[src/rtl/cc_pkg.sv]
// Shared types and constants for the colour-correction coefficient loader.
// Defaults are the OV5640 calibration set, scaled to the configured fixed-point format.
package cc_pkg;

  localparam int COEF_NUM = 12;
  localparam logic [3:0] STATUS_ADDR = 4'd12;

  typedef enum logic [3:0] {
    A11 = 4'd0, A12 = 4'd1, A13 = 4'd2,  A14 = 4'd3,
    A21 = 4'd4, A22 = 4'd5, A23 = 4'd6,  A24 = 4'd7,
    A31 = 4'd8, A32 = 4'd9, A33 = 4'd10, A34 = 4'd11
  } coef_idx_t;

  typedef enum logic [1:0] {
    IDLE     = 2'd0,
    WAIT_EOF = 2'd1,
    SEND     = 2'd2
  } state_t;

  // Calibration values in units of 1e-4, converted to sign-magnitude at elaboration.
  localparam longint DEFAULT_E4 [COEF_NUM] = '{
    64'sd19808,    -64'sd6996,  -64'sd499,    -64'sd2368427,
    -64'sd3961,    64'sd15994,  -64'sd79,     -64'sd2062747,
    64'sd617,      -64'sd10097, 64'sd22212,   -64'sd2799075
  };

  function automatic logic [63:0] default_coef(input int idx, input int px_width,
                                               input int fract_width);
    longint value;
    longint mag;
    logic [63:0] result;
    value = DEFAULT_E4[idx];
    mag   = (value < 0) ? -value : value;
    mag   = (mag * (longint'(1) << fract_width) + 64'sd5000) / 64'sd10000;
    result = 64'(mag);
    if (value < 0) result[px_width + fract_width] = 1'b1;
    return result;
  endfunction

endpackage

[src/rtl/cc_ctrl_if.sv]
// Coefficient update channel between the loader (master) and the colour corrector.
interface cc_ctrl_if #(
  parameter int COEF_WIDTH = 20
);
  logic                  coef_lock;
  logic [3:0]            coef_sel;
  logic [COEF_WIDTH:0]   coef;

  modport master (output coef_lock, coef_sel, coef);
  modport slave  (input  coef_lock, coef_sel, coef);
endinterface

[src/rtl/cc_frame_tracker.sv]
// Counts completed lines of the snooped video stream and pulses eof_o on the
// handshake that ends the last active line of a full-height frame.
module cc_frame_tracker #(
  parameter int FRAME_HEIGHT = 1080
) (
  input  logic clk_i,
  input  logic rst_n_i,
  input  logic vid_tvalid_i,
  input  logic vid_tready_i,
  input  logic vid_tuser_i,
  input  logic vid_tlast_i,
  output logic eof_o
);

  localparam int CNT_W = $clog2(FRAME_HEIGHT + 1);
  localparam logic [CNT_W-1:0] PARKED    = CNT_W'(FRAME_HEIGHT);
  localparam logic [CNT_W-1:0] LAST_LINE = CNT_W'(FRAME_HEIGHT - 1);

  logic [CNT_W-1:0] line_cnt;
  logic [CNT_W-1:0] line_base;
  logic             hs;

  assign hs        = vid_tvalid_i & vid_tready_i;
  // A SOF beat starts line 0 even if the counter is still parked from a previous frame.
  assign line_base = vid_tuser_i ? '0 : line_cnt;
  assign eof_o     = hs & vid_tlast_i & (line_base == LAST_LINE);

  always_ff @(posedge clk_i) begin
    if (!rst_n_i) begin
      line_cnt <= PARKED;
    end else if (hs) begin
      if (vid_tuser_i) begin
        line_cnt <= vid_tlast_i ? CNT_W'(1) : '0;
      end else if (vid_tlast_i && line_cnt < PARKED) begin
        line_cnt <= line_cnt + CNT_W'(1);
      end
    end
  end

endmodule

[src/rtl/cc_coef_loader.sv]
// CSR shadow bank of 12 colour-correction coefficients, streamed to the corrector on apply.
// Build option: CC_FRAME_SYNC_EN holds each burst until the end of a full video frame.
module cc_coef_loader
  import cc_pkg::*;
#(
  parameter int PX_WIDTH       = 10,
  parameter int FRACT_WIDTH    = 10,
  parameter int FRAME_HEIGHT   = 1080,
  parameter int CSR_DATA_WIDTH = 32
) (
  input  logic                      clk_i,
  input  logic                      rst_n_i,
  input  logic                      csr_wr_i,
  input  logic                      csr_rd_i,
  input  logic [3:0]                csr_addr_i,
  input  logic [CSR_DATA_WIDTH-1:0] csr_wdata_i,
  output logic [CSR_DATA_WIDTH-1:0] csr_rdata_o,
  input  logic                      csr_apply_i,
  input  logic                      vid_tvalid_i,
  input  logic                      vid_tready_i,
  input  logic                      vid_tuser_i,
  input  logic                      vid_tlast_i,
  output logic                      busy_o,
  cc_ctrl_if.master                 cc_ctrl_o
);

  localparam int COEF_WIDTH = PX_WIDTH + FRACT_WIDTH;
  localparam int COEF_W     = COEF_WIDTH + 1;

  logic [COEF_WIDTH:0] defaults [COEF_NUM];
  logic [COEF_WIDTH:0] shadow   [COEF_NUM];
  logic [COEF_WIDTH:0] staging  [COEF_NUM];

  state_t              state;
  logic [3:0]          idx;
  logic [3:0]          next_idx;
  logic                deferred;
  logic                coef_lock;
  logic [3:0]          coef_sel;
  logic [COEF_WIDTH:0] coef;
  logic                unused_bits;

  for (genvar g = 0; g < COEF_NUM; g++) begin : g_default
    localparam logic [COEF_WIDTH:0] VALUE = COEF_W'(default_coef(g, PX_WIDTH, FRACT_WIDTH));
    assign defaults[g] = VALUE;
  end

  assign next_idx = idx + 4'd1;

  assign cc_ctrl_o.coef_lock = coef_lock;
  assign cc_ctrl_o.coef_sel  = coef_sel;
  assign cc_ctrl_o.coef      = coef;

`ifdef CC_FRAME_SYNC_EN
  logic eof;

  cc_frame_tracker #(
    .FRAME_HEIGHT (FRAME_HEIGHT)
  ) u_frame_tracker (
    .clk_i        (clk_i),
    .rst_n_i      (rst_n_i),
    .vid_tvalid_i (vid_tvalid_i),
    .vid_tready_i (vid_tready_i),
    .vid_tuser_i  (vid_tuser_i),
    .vid_tlast_i  (vid_tlast_i),
    .eof_o        (eof)
  );

  assign unused_bits = ^csr_wdata_i[CSR_DATA_WIDTH-1:COEF_W];
`else
  assign unused_bits = ^{csr_wdata_i[CSR_DATA_WIDTH-1:COEF_W],
                         vid_tvalid_i, vid_tready_i, vid_tuser_i, vid_tlast_i};
`endif

  // NOTE: the shadow bank is reset like any other register because its reset
  // value is the calibration set, not don't-care storage.
  always_ff @(posedge clk_i) begin
    if (!rst_n_i) begin
      shadow      <= defaults;
      csr_rdata_o <= '0;
    end else begin
      if (csr_wr_i && csr_addr_i < STATUS_ADDR) begin
        shadow[csr_addr_i] <= csr_wdata_i[COEF_WIDTH:0];
      end
      if (csr_rd_i) begin
        if (csr_addr_i < STATUS_ADDR) begin
          csr_rdata_o <= CSR_DATA_WIDTH'(shadow[csr_addr_i]);
        end else if (csr_addr_i == STATUS_ADDR) begin
          csr_rdata_o <= CSR_DATA_WIDTH'({deferred, busy_o, state});
        end else begin
          csr_rdata_o <= '0;
        end
      end
    end
  end

  // NOTE: every state and output register here is assigned with <= so that all
  // branches see the values from before the edge, exactly like the hardware.
  always_ff @(posedge clk_i) begin
    if (!rst_n_i) begin
      state     <= IDLE;
      idx       <= '0;
      deferred  <= 1'b0;
      busy_o    <= 1'b0;
      staging   <= defaults;
      coef_lock <= 1'b0;
      coef_sel  <= '0;
      coef      <= '0;
    end else begin
      unique case (state)
        IDLE: begin
          if (csr_apply_i) begin
            staging <= shadow;
            busy_o  <= 1'b1;
`ifdef CC_FRAME_SYNC_EN
            state   <= WAIT_EOF;
`else
            // Staging loads at this same edge, so beat 0 comes straight from the shadow.
            state     <= SEND;
            idx       <= '0;
            coef_lock <= 1'b1;
            coef_sel  <= '0;
            coef      <= shadow[0];
`endif
          end
        end
`ifdef CC_FRAME_SYNC_EN
        WAIT_EOF: begin
          if (csr_apply_i) staging <= shadow;
          if (eof) begin
            state     <= SEND;
            idx       <= '0;
            coef_lock <= 1'b1;
            coef_sel  <= '0;
            coef      <= csr_apply_i ? shadow[0] : staging[0];
          end
        end
`endif
        SEND: begin
          if (idx != A34) begin
            idx      <= next_idx;
            coef_sel <= next_idx;
            coef     <= staging[next_idx];
            if (csr_apply_i) deferred <= 1'b1;
          end else if (deferred || csr_apply_i) begin
            staging  <= shadow;
            deferred <= 1'b0;
`ifdef CC_FRAME_SYNC_EN
            state     <= WAIT_EOF;
            coef_lock <= 1'b0;
            coef_sel  <= '0;
            coef      <= '0;
`else
            idx       <= '0;
            coef_sel  <= '0;
            coef      <= shadow[0];
`endif
          end else begin
            state     <= IDLE;
            busy_o    <= 1'b0;
            coef_lock <= 1'b0;
            coef_sel  <= '0;
            coef      <= '0;
          end
        end
        default: begin
          state     <= IDLE;
          busy_o    <= 1'b0;
          coef_lock <= 1'b0;
          coef_sel  <= '0;
          coef      <= '0;
        end
      endcase
    end
  end

endmodule

[src/flat_wrapper.sv]
// flat-port wrapper written by rule: the top's interface ports become plain ports
module cc_coef_loader_flat import cc_pkg::*;
#(
  parameter int PX_WIDTH       = 10,
  parameter int FRACT_WIDTH    = 10,
  parameter int FRAME_HEIGHT   = 1080,
  parameter int CSR_DATA_WIDTH = 32
)
  (clk_i, rst_n_i, csr_wr_i, csr_rd_i, csr_addr_i, csr_wdata_i, csr_rdata_o, csr_apply_i, vid_tvalid_i, vid_tready_i, vid_tuser_i, vid_tlast_i, busy_o, cc_ctrl_o_coef_lock, cc_ctrl_o_coef_sel, cc_ctrl_o_coef);
  cc_ctrl_if cc_ctrl_o_i ();
  input  logic clk_i;
  input  logic rst_n_i;
  input  logic csr_wr_i;
  input  logic csr_rd_i;
  input  logic [3:0] csr_addr_i;
  input  logic [CSR_DATA_WIDTH-1:0] csr_wdata_i;
  output logic [CSR_DATA_WIDTH-1:0] csr_rdata_o;
  input  logic csr_apply_i;
  input  logic vid_tvalid_i;
  input  logic vid_tready_i;
  input  logic vid_tuser_i;
  input  logic vid_tlast_i;
  output logic busy_o;
  output wire logic [$bits(cc_ctrl_o_i.coef_lock)-1:0] cc_ctrl_o_coef_lock;
  output wire logic [$bits(cc_ctrl_o_i.coef_sel)-1:0] cc_ctrl_o_coef_sel;
  output wire logic [$bits(cc_ctrl_o_i.coef)-1:0] cc_ctrl_o_coef;
  assign cc_ctrl_o_coef_lock = cc_ctrl_o_i.coef_lock;
  assign cc_ctrl_o_coef_sel = cc_ctrl_o_i.coef_sel;
  assign cc_ctrl_o_coef = cc_ctrl_o_i.coef;
  cc_coef_loader #(.PX_WIDTH(PX_WIDTH), .FRACT_WIDTH(FRACT_WIDTH), .FRAME_HEIGHT(FRAME_HEIGHT), .CSR_DATA_WIDTH(CSR_DATA_WIDTH)) u_core (.clk_i(clk_i), .rst_n_i(rst_n_i), .csr_wr_i(csr_wr_i), .csr_rd_i(csr_rd_i), .csr_addr_i(csr_addr_i), .csr_wdata_i(csr_wdata_i), .csr_rdata_o(csr_rdata_o), .csr_apply_i(csr_apply_i), .vid_tvalid_i(vid_tvalid_i), .vid_tready_i(vid_tready_i), .vid_tuser_i(vid_tuser_i), .vid_tlast_i(vid_tlast_i), .busy_o(busy_o), .cc_ctrl_o(cc_ctrl_o_i));
endmodule
[config.mk]
export PLATFORM = asap7
export DESIGN_NAME = cc_coef_loader_flat
export DESIGN_NICKNAME = d
export VERILOG_FILES = /design/src/rtl/cc_pkg.sv /design/src/rtl/cc_ctrl_if.sv /design/src/rtl/cc_frame_tracker.sv /design/src/rtl/cc_coef_loader.sv /design/src/flat_wrapper.sv
export SDC_FILE = /design/constraint.sdc
export NUM_CORES = 1
export LEC_CHECK = 0
export BUFFER_PORTS_ARGS = -buffer_cell BUFx3_ASAP7_75t_R
export CORE_MARGIN = 1
export CORE_UTILIZATION = 45
export CORNER = TC
export DETAILED_ROUTE_END_ITERATION = 6
export SLEW_MARGIN = 25
export SYNTH_ARGS = -nofsm -noshare
export SYNTH_HDL_FRONTEND = slang
export SYNTH_SLANG_ARGS = --single-unit
export TNS_END_PERCENT = 20
[constraint.sdc]
# times in ps, capacitances in fF
create_clock -name clk_i -period 340 [get_ports clk_i]
set_input_delay 68 -clock clk_i [delete_from_list [all_inputs] [get_ports clk_i]]
set_output_delay 68 -clock clk_i [all_outputs]
set_load 1 [all_outputs]
==> results of run 1 <==
-- worst max-delay path: stages, from the launching register on --
cell and delay [ps]:
DFFHQNx3 77, NOR2x2 16, AO31x2 31, AND2x4 38, BUFx24 40, NAND2x1 32
OA211x2 32
-- registers in the layout, indices dropped and copies added, names as in the netlist --
signal	cells
u_core.idx	4
u_core.cc_ctrl_o.coef	21
u_core.staging	252
u_core.deferred	1
u_core.shadow	252
u_core.cc_ctrl_o.coef_lock	1
u_core.cc_ctrl_o.coef_sel	4
u_core.csr_rdata_o	21
-- layout by cell type, fill, tap and decap left out, drive strengths merged --
cell type and instances:
DFFHQN 556, OA211 507, AND2 79, OR3 54, TIELO 11, BUF 242
OA21 47, CKINVDC 1, OR4 4, OR5 9, AO221 8, AO32 17
OR2 94, INV 328, AO21 404, OAI22 54, XOR2 1, OAI21 5
AND3 11, NAND2 695, NOR3 1, AOI21 2, NOR2 20, XNOR2 3
AO31 1
-- layer usage --
metal  vias to the layer above  GRT usage  wire length (microns)
M5                           2     0.0119                    146
M1                       10600          -                      -
M7                           -          0                      0
M4                         143     0.0279                   1120
M3                        1862      0.236                   4820
M2                       16000      0.292                   4030
M6                           0          0                      1
-- layout make-up --
class | instances | area, sq um | area share
inverter | 318 | 14.0 | 0.0335
multi-input combinational | 2016 | 198 | 0.474
tap | 276 | 8.05 | 0.0193
tie | 11 | 0.481 | 0.00115
sequential | 556 | 162 | 0.389
clock inverter | 11 | 1.14 | 0.00272
clock buffer | 45 | 11.9 | 0.0284
timing repair buffer | 197 | 21.7 | 0.0521
-- through the flow --
stage | cell area (sq um) | cells | setup TNS (ps) | worst slack (ps) | hold WS [ps]
2_1_floorplan | 401 | 3222 | 0 | 64.0 | 64.8
3_3_place_gp | 402 | 3357 | 0 | 17.7 | 69.8
3_5_place_dp | 402 | 3357 | 0 | 17.2 | 69.9
4_1_cts | 416 | 3422 | 0 | 6.65 | 0.537
5_1_grt | 417 | 3430 | -32.1 | -7.66 | 0.333
6_report | 417 | 3430 | -27.7 | -7.78 | 6.84
-- power by group --
group / switching, W / total (W) / internal (W) / leakage, nW
combinational: 0.000341 / 0.000625 / 0.000284 / 252
sequential: 0.0000535 / 0.00209 / 0.00204 / 122
clock: 0.000705 / 0.00145 / 0.000744 / 19.4
-- repair_timing --
item                       in CTS  in global routing
hold buffers                    9                  3
resized for setup               0                 15
hold endpoints to repair       19                  6
setup buffers                   0                  5
setup endpoints to repair       0                 31
-- logic make-up after synthesis --
| group | Yosys count |
|---|---|
| compound gates | 1045 |
| buf+inv | 639 |
| xor+xnor | 4 |
| simple gates | 967 |
| other cells | 1 |
| flops | 556 |
-- path summary, 6_finish.rpt --
| path | from | to | depth (start not counted) |
|---|---|---|---|
| setup reg to reg | u_core.idx[1] | u_core.staging[146] | 6 |
| hold reg to reg | u_core.shadow[27] | u_core.staging[27] | 2 |
| hold / removal | csr_wdata_i[8] | u_core.shadow[197] | 2 |
| setup / recovery | u_core.idx[1] | u_core.staging[146] | 6 |
==> impl_metrics.tcl, run 1 <==
set metrics [dict create \
    period_share 1.02 \
    ys_ff_latch 556 \
    syn_avg_cell_area_sq_um 0.125 \
    initial_utilization 0.453 \
    yosysWarnings 1 \
    clock_skew_ps 11.9 \
    fp.dieH_microns 31.8 \
    ys_seq_area_frac 0.405 \
    dr.first_iter.drc_count 671 \
    power_density_nw_per_um2 9990 \
    drive_above_1_share 0.319 \
    num_vias 28600 \
    slew_headroom 0.364 \
    violations "negative setup slack" \
    fin_ws_ps -7.78 \
    irDropWorstVdd_v 0.00477 \
    hold_violations 0 \
    num_io_pins 104 \
    rows 110 \
    nets 3176 \
    arrival_ps 431 \
    via_per_inst 8.35 \
    core-area_sq_um 884 \
    netlist.area_leader.share 0.405 \
    path_clk_slew_ps 18 \
    synth-adder-area-share 0 \
    gp_congestion 0.568 \
    netlist_area_sq_um 400 \
    worstMarginPinSlew_ps 203 \
    crit_fanout 70 \
    hpwl_mm 6.32 \
    numCtsBuffers 31 \
    crit_path_start_kind "flop" \
    synth.area.top_cells "DFFHQNx1, NAND2x1, OA211x2, AO21x1, BUFx2" \
    synth_xor_area_frac 0.00160 \
    async_flop_share 0 \
    drt-wirelength-per-cell_microns 2.95 \
    power_w 0.00417 \
    firstDrtPassIters 4 \
    yosysTopAreaCell "DFFHQNx1" \
    clk_latency_ps 105 \
    cts.sinks 556 \
    syn_to_final_growth_pct 4.24 \
    gr-total-overflow 0 \
    clockRootBuffer "BUFx8" \
    r2r_setup_slack_ps -8 \
    ant_nets 0 \
    power_leakage_nw 394 \
    max_freq_mhz 2880 \
    clockBufferDepth 3 \
    synthSimpleGateAreaFrac 0.213 \
    slew_viol_final 0 \
    synth_cell_types 33 \
    setup_violations 6 \
    die_x_microns 31.8 \
    drc 0 \
    setup.worst_path.class "flop to flop" \
    yosysMostFrequentCell "NAND2x1" \
    cts_tree "done" \
    grt_max_degree 109 \
    synth_commonest_cells "NAND2x1, DFFHQNx1, OA211x2, AO21x1, INVx1" \
    grt_pass1_wl_mm 14.7 \
    htreeDepth 1 \
    finalCoreUtilization 0.472 \
    grt_use_total 0.117 \
    fillers 4396 \
    grt_pass1_vias 24400 \
    synth_comb_area_leader "compound AO/OA/AOI/OAI gates" \
    hold_path_class "primary input to flop" \
    status "complete, but fails checks" \
    crit_path_end_kind "flop" \
    diodes 0 \
    max-cap-violations 0 \
    routed_wl_mm 10.1 \
    required_ps 424 \
    final.min_clock_period_ps 348 \
    synth_cells 3212 \
    synth-compound-area-share 0.278 \
    io_buffers 77 \
    ys.flop_type "DFFHQNx1" \
    fp.dieArea_sq_um 1010 \
]
Power figures use the tool's default switching activity.
==> inputs of run 2 (changes only) <==
PLACE_DENSITY = 0.66   (was default)
clock period = 285 ps   (was 340 ps; I/O delays follow)
==> run 2 against run 1 <==
- the run still ends with negative setup slack unresolved
- final cell count grew 2.5%
- sequential power rose by 20%
- worst setup slack got worse by 30 ps
- highest routed layer unchanged
==> impl_metrics.tcl, run 2 (same netlist as run 1, synthesis figures left out) <==
set metrics [dict create \
    drive_above_1_share 0.336 \
    hold_end "u_core.shadow[196]" \
    nets 3262 \
    clk_latency_ps 107 \
    fp.dieArea_sq_um 1010 \
    timing.rr.start "u_core.idx[1]" \
    r2r_cells 6 \
    ant_nets 0 \
    syn_to_final_growth_pct 6.89 \
    dr.max_layer_used "M6" \
    power_density_nw_per_um2 11700 \
    worstMarginPinSlew_ps 142 \
    final.min_clock_period_ps 323 \
    dr.first_iter.drc_count 757 \
    via_per_inst 8.44 \
    die_x_microns 31.8 \
    setup.worst_path.class "flop to flop" \
    arrival_ps 410 \
    status "complete, but fails checks" \
    cts.sinks 556 \
    fp.dieH_microns 31.8 \
    num_vias 29700 \
    gr-total-overflow 0 \
    slew_headroom 0.557 \
    power_leakage_nw 412 \
    crit_path_start_kind "flop" \
    grt_max_degree 69 \
    hpwl_mm 6.69 \
    firstDrtPassIters 4 \
    power_w 0.00499 \
    violations "negative setup slack" \
    drc 0 \
    clockBufferDepth 3 \
    path_clk_slew_ps 25 \
    r2r_end "u_core.staging[142]" \
    slew_viol_final 0 \
    period_share 1.13 \
    drt-wirelength-per-cell_microns 2.98 \
    setup-tns-final_ps -1269 \
    gp_congestion 0.584 \
    hold_violations 0 \
    routed_wl_mm 10.5 \
    grt_pass1_vias 25300 \
    setup_violations 121 \
    holdCritStartpoint "csr_wdata_i[7]" \
    hold-worst-slack_ps 7.08 \
    clockRootBuffer "BUFx8" \
    cts_tree "done" \
    fin_cells 3515 \
    grt_use_total 0.119 \
    num_io_pins 104 \
    hold_depth 3 \
    grt_pass1_wl_mm 15.0 \
    numCtsBuffers 30 \
    max-cap-violations 0 \
    diodes 0 \
    initial_utilization 0.453 \
    max_freq_mhz 3100 \
    htreeDepth 1 \
    required_ps 372 \
    r2r_setup_slack_ps -38 \
    crit_fanout 44 \
    irDropWorstVdd_v 0.00591 \
    core-area_sq_um 884 \
    rows 110 \
    reg_top3 "u_core.shadow: 252 flops, u_core.staging: 252 flops" \
    fillers 4350 \
    rsz0062_at_grt "yes" \
    wl_m2_mm 3.97 \
    wl_m4_mm 1.30 \
    hold_path_class "primary input to flop" \
    clock_skew_ps 12.1 \
    fin_ws_ps -37.9 \
    routed-wl-m3_mm 5.03 \
    numPlacedInstances 3417 \
    io_buffers 77 \
    layout_common_cells "NAND2x1, DFFHQNx1, OA211x2" \
    mostFrequentLayoutCell "NAND2x1" \
    crit_path_end_kind "flop" \
]
run 2: cell types whose count changed in the layout (fill, tap and decap cells not counted), sizes merged:
cell / change
AND2: +1
BUF: +84
run 2: cell type report:
class | count | area (sq um) | area share
multi-input combinational | 2017 | 198 | 0.462
sequential | 556 | 162 | 0.379
timing repair buffer | 283 | 32.8 | 0.0768
inverter | 318 | 14.0 | 0.0328
clock buffer | 43 | 11.3 | 0.0264
tap | 276 | 8.05 | 0.0188
clock inverter | 11 | 1.22 | 0.00286
tie | 11 | 0.481 | 0.00112
run 2: repair_timing:
item / CTS / global route
hold buffers: 24 / 0
hold endpoints to repair: 188 / 0
setup buffers: 4 / 9
gates resized for setup: 14 / 30
gates cloned: 0 / 7
setup endpoints to repair: 137 / 196
pin swaps: 2 / 12
run 2: layer usage:
| metal | up-vias | track usage |
|---|---|---|
| M5 | 2 | 0.0153 |
| M2 | 16600 | 0.299 |
| M4 | 165 | 0.0234 |
| M3 | 2100 | 0.241 |
| M1 | 10800 | - |
| M7 | - | 0 |
| M6 | 0 | 0 |
run 2: worst max-delay path by stage:
stage / from / endpoint / slack, ps / depth (start not counted)
6_report: u_core.idx[1] / u_core.staging[142] / -38 / 6
5_1_grt: u_core.idx[1] / u_core.staging[117] / -40 / 6
4_1_cts: u_core.idx[1] / u_core.cc_ctrl_o.coef[18] / -13 / 7
3_5_place_dp: csr_addr_i[1] / u_core.csr_rdata_o[8] / -9 / 8
3_3_place_gp: csr_addr_i[1] / u_core.csr_rdata_o[19] / -12 / 8
2_1_floorplan: csr_wr_i / u_core.shadow[140] / 20 / 7
run 2: power by group:
part	leakage, nW	total (W)	switching (W)	internal [W]
registers	122	0.00250	0.0000652	0.00243
logic	271	0.000796	0.000421	0.000374
clock network	18.8	0.00170	0.000843	0.000853
total	412	0.00499	0.00133	0.00366
run 2: critical path: stages, from the launching register on:
cell and delay, ps:
DFFHQNx3 86, NOR2x2 18, AO31x2 34, NAND2x2 24, BUFx24 35, NAND2x1 30
OA211x2 31
run 2: metrics by stage:
stage,worst slack (ps),area [sq um],util
after floorplan,20.0,401,-
after global placement,-11.6,409,0.463
after detailed placement,-8.97,409,0.463
after CTS,-13.0,425,0.481
after global routing,-40.2,428,0.484
final,-37.9,428,0.484
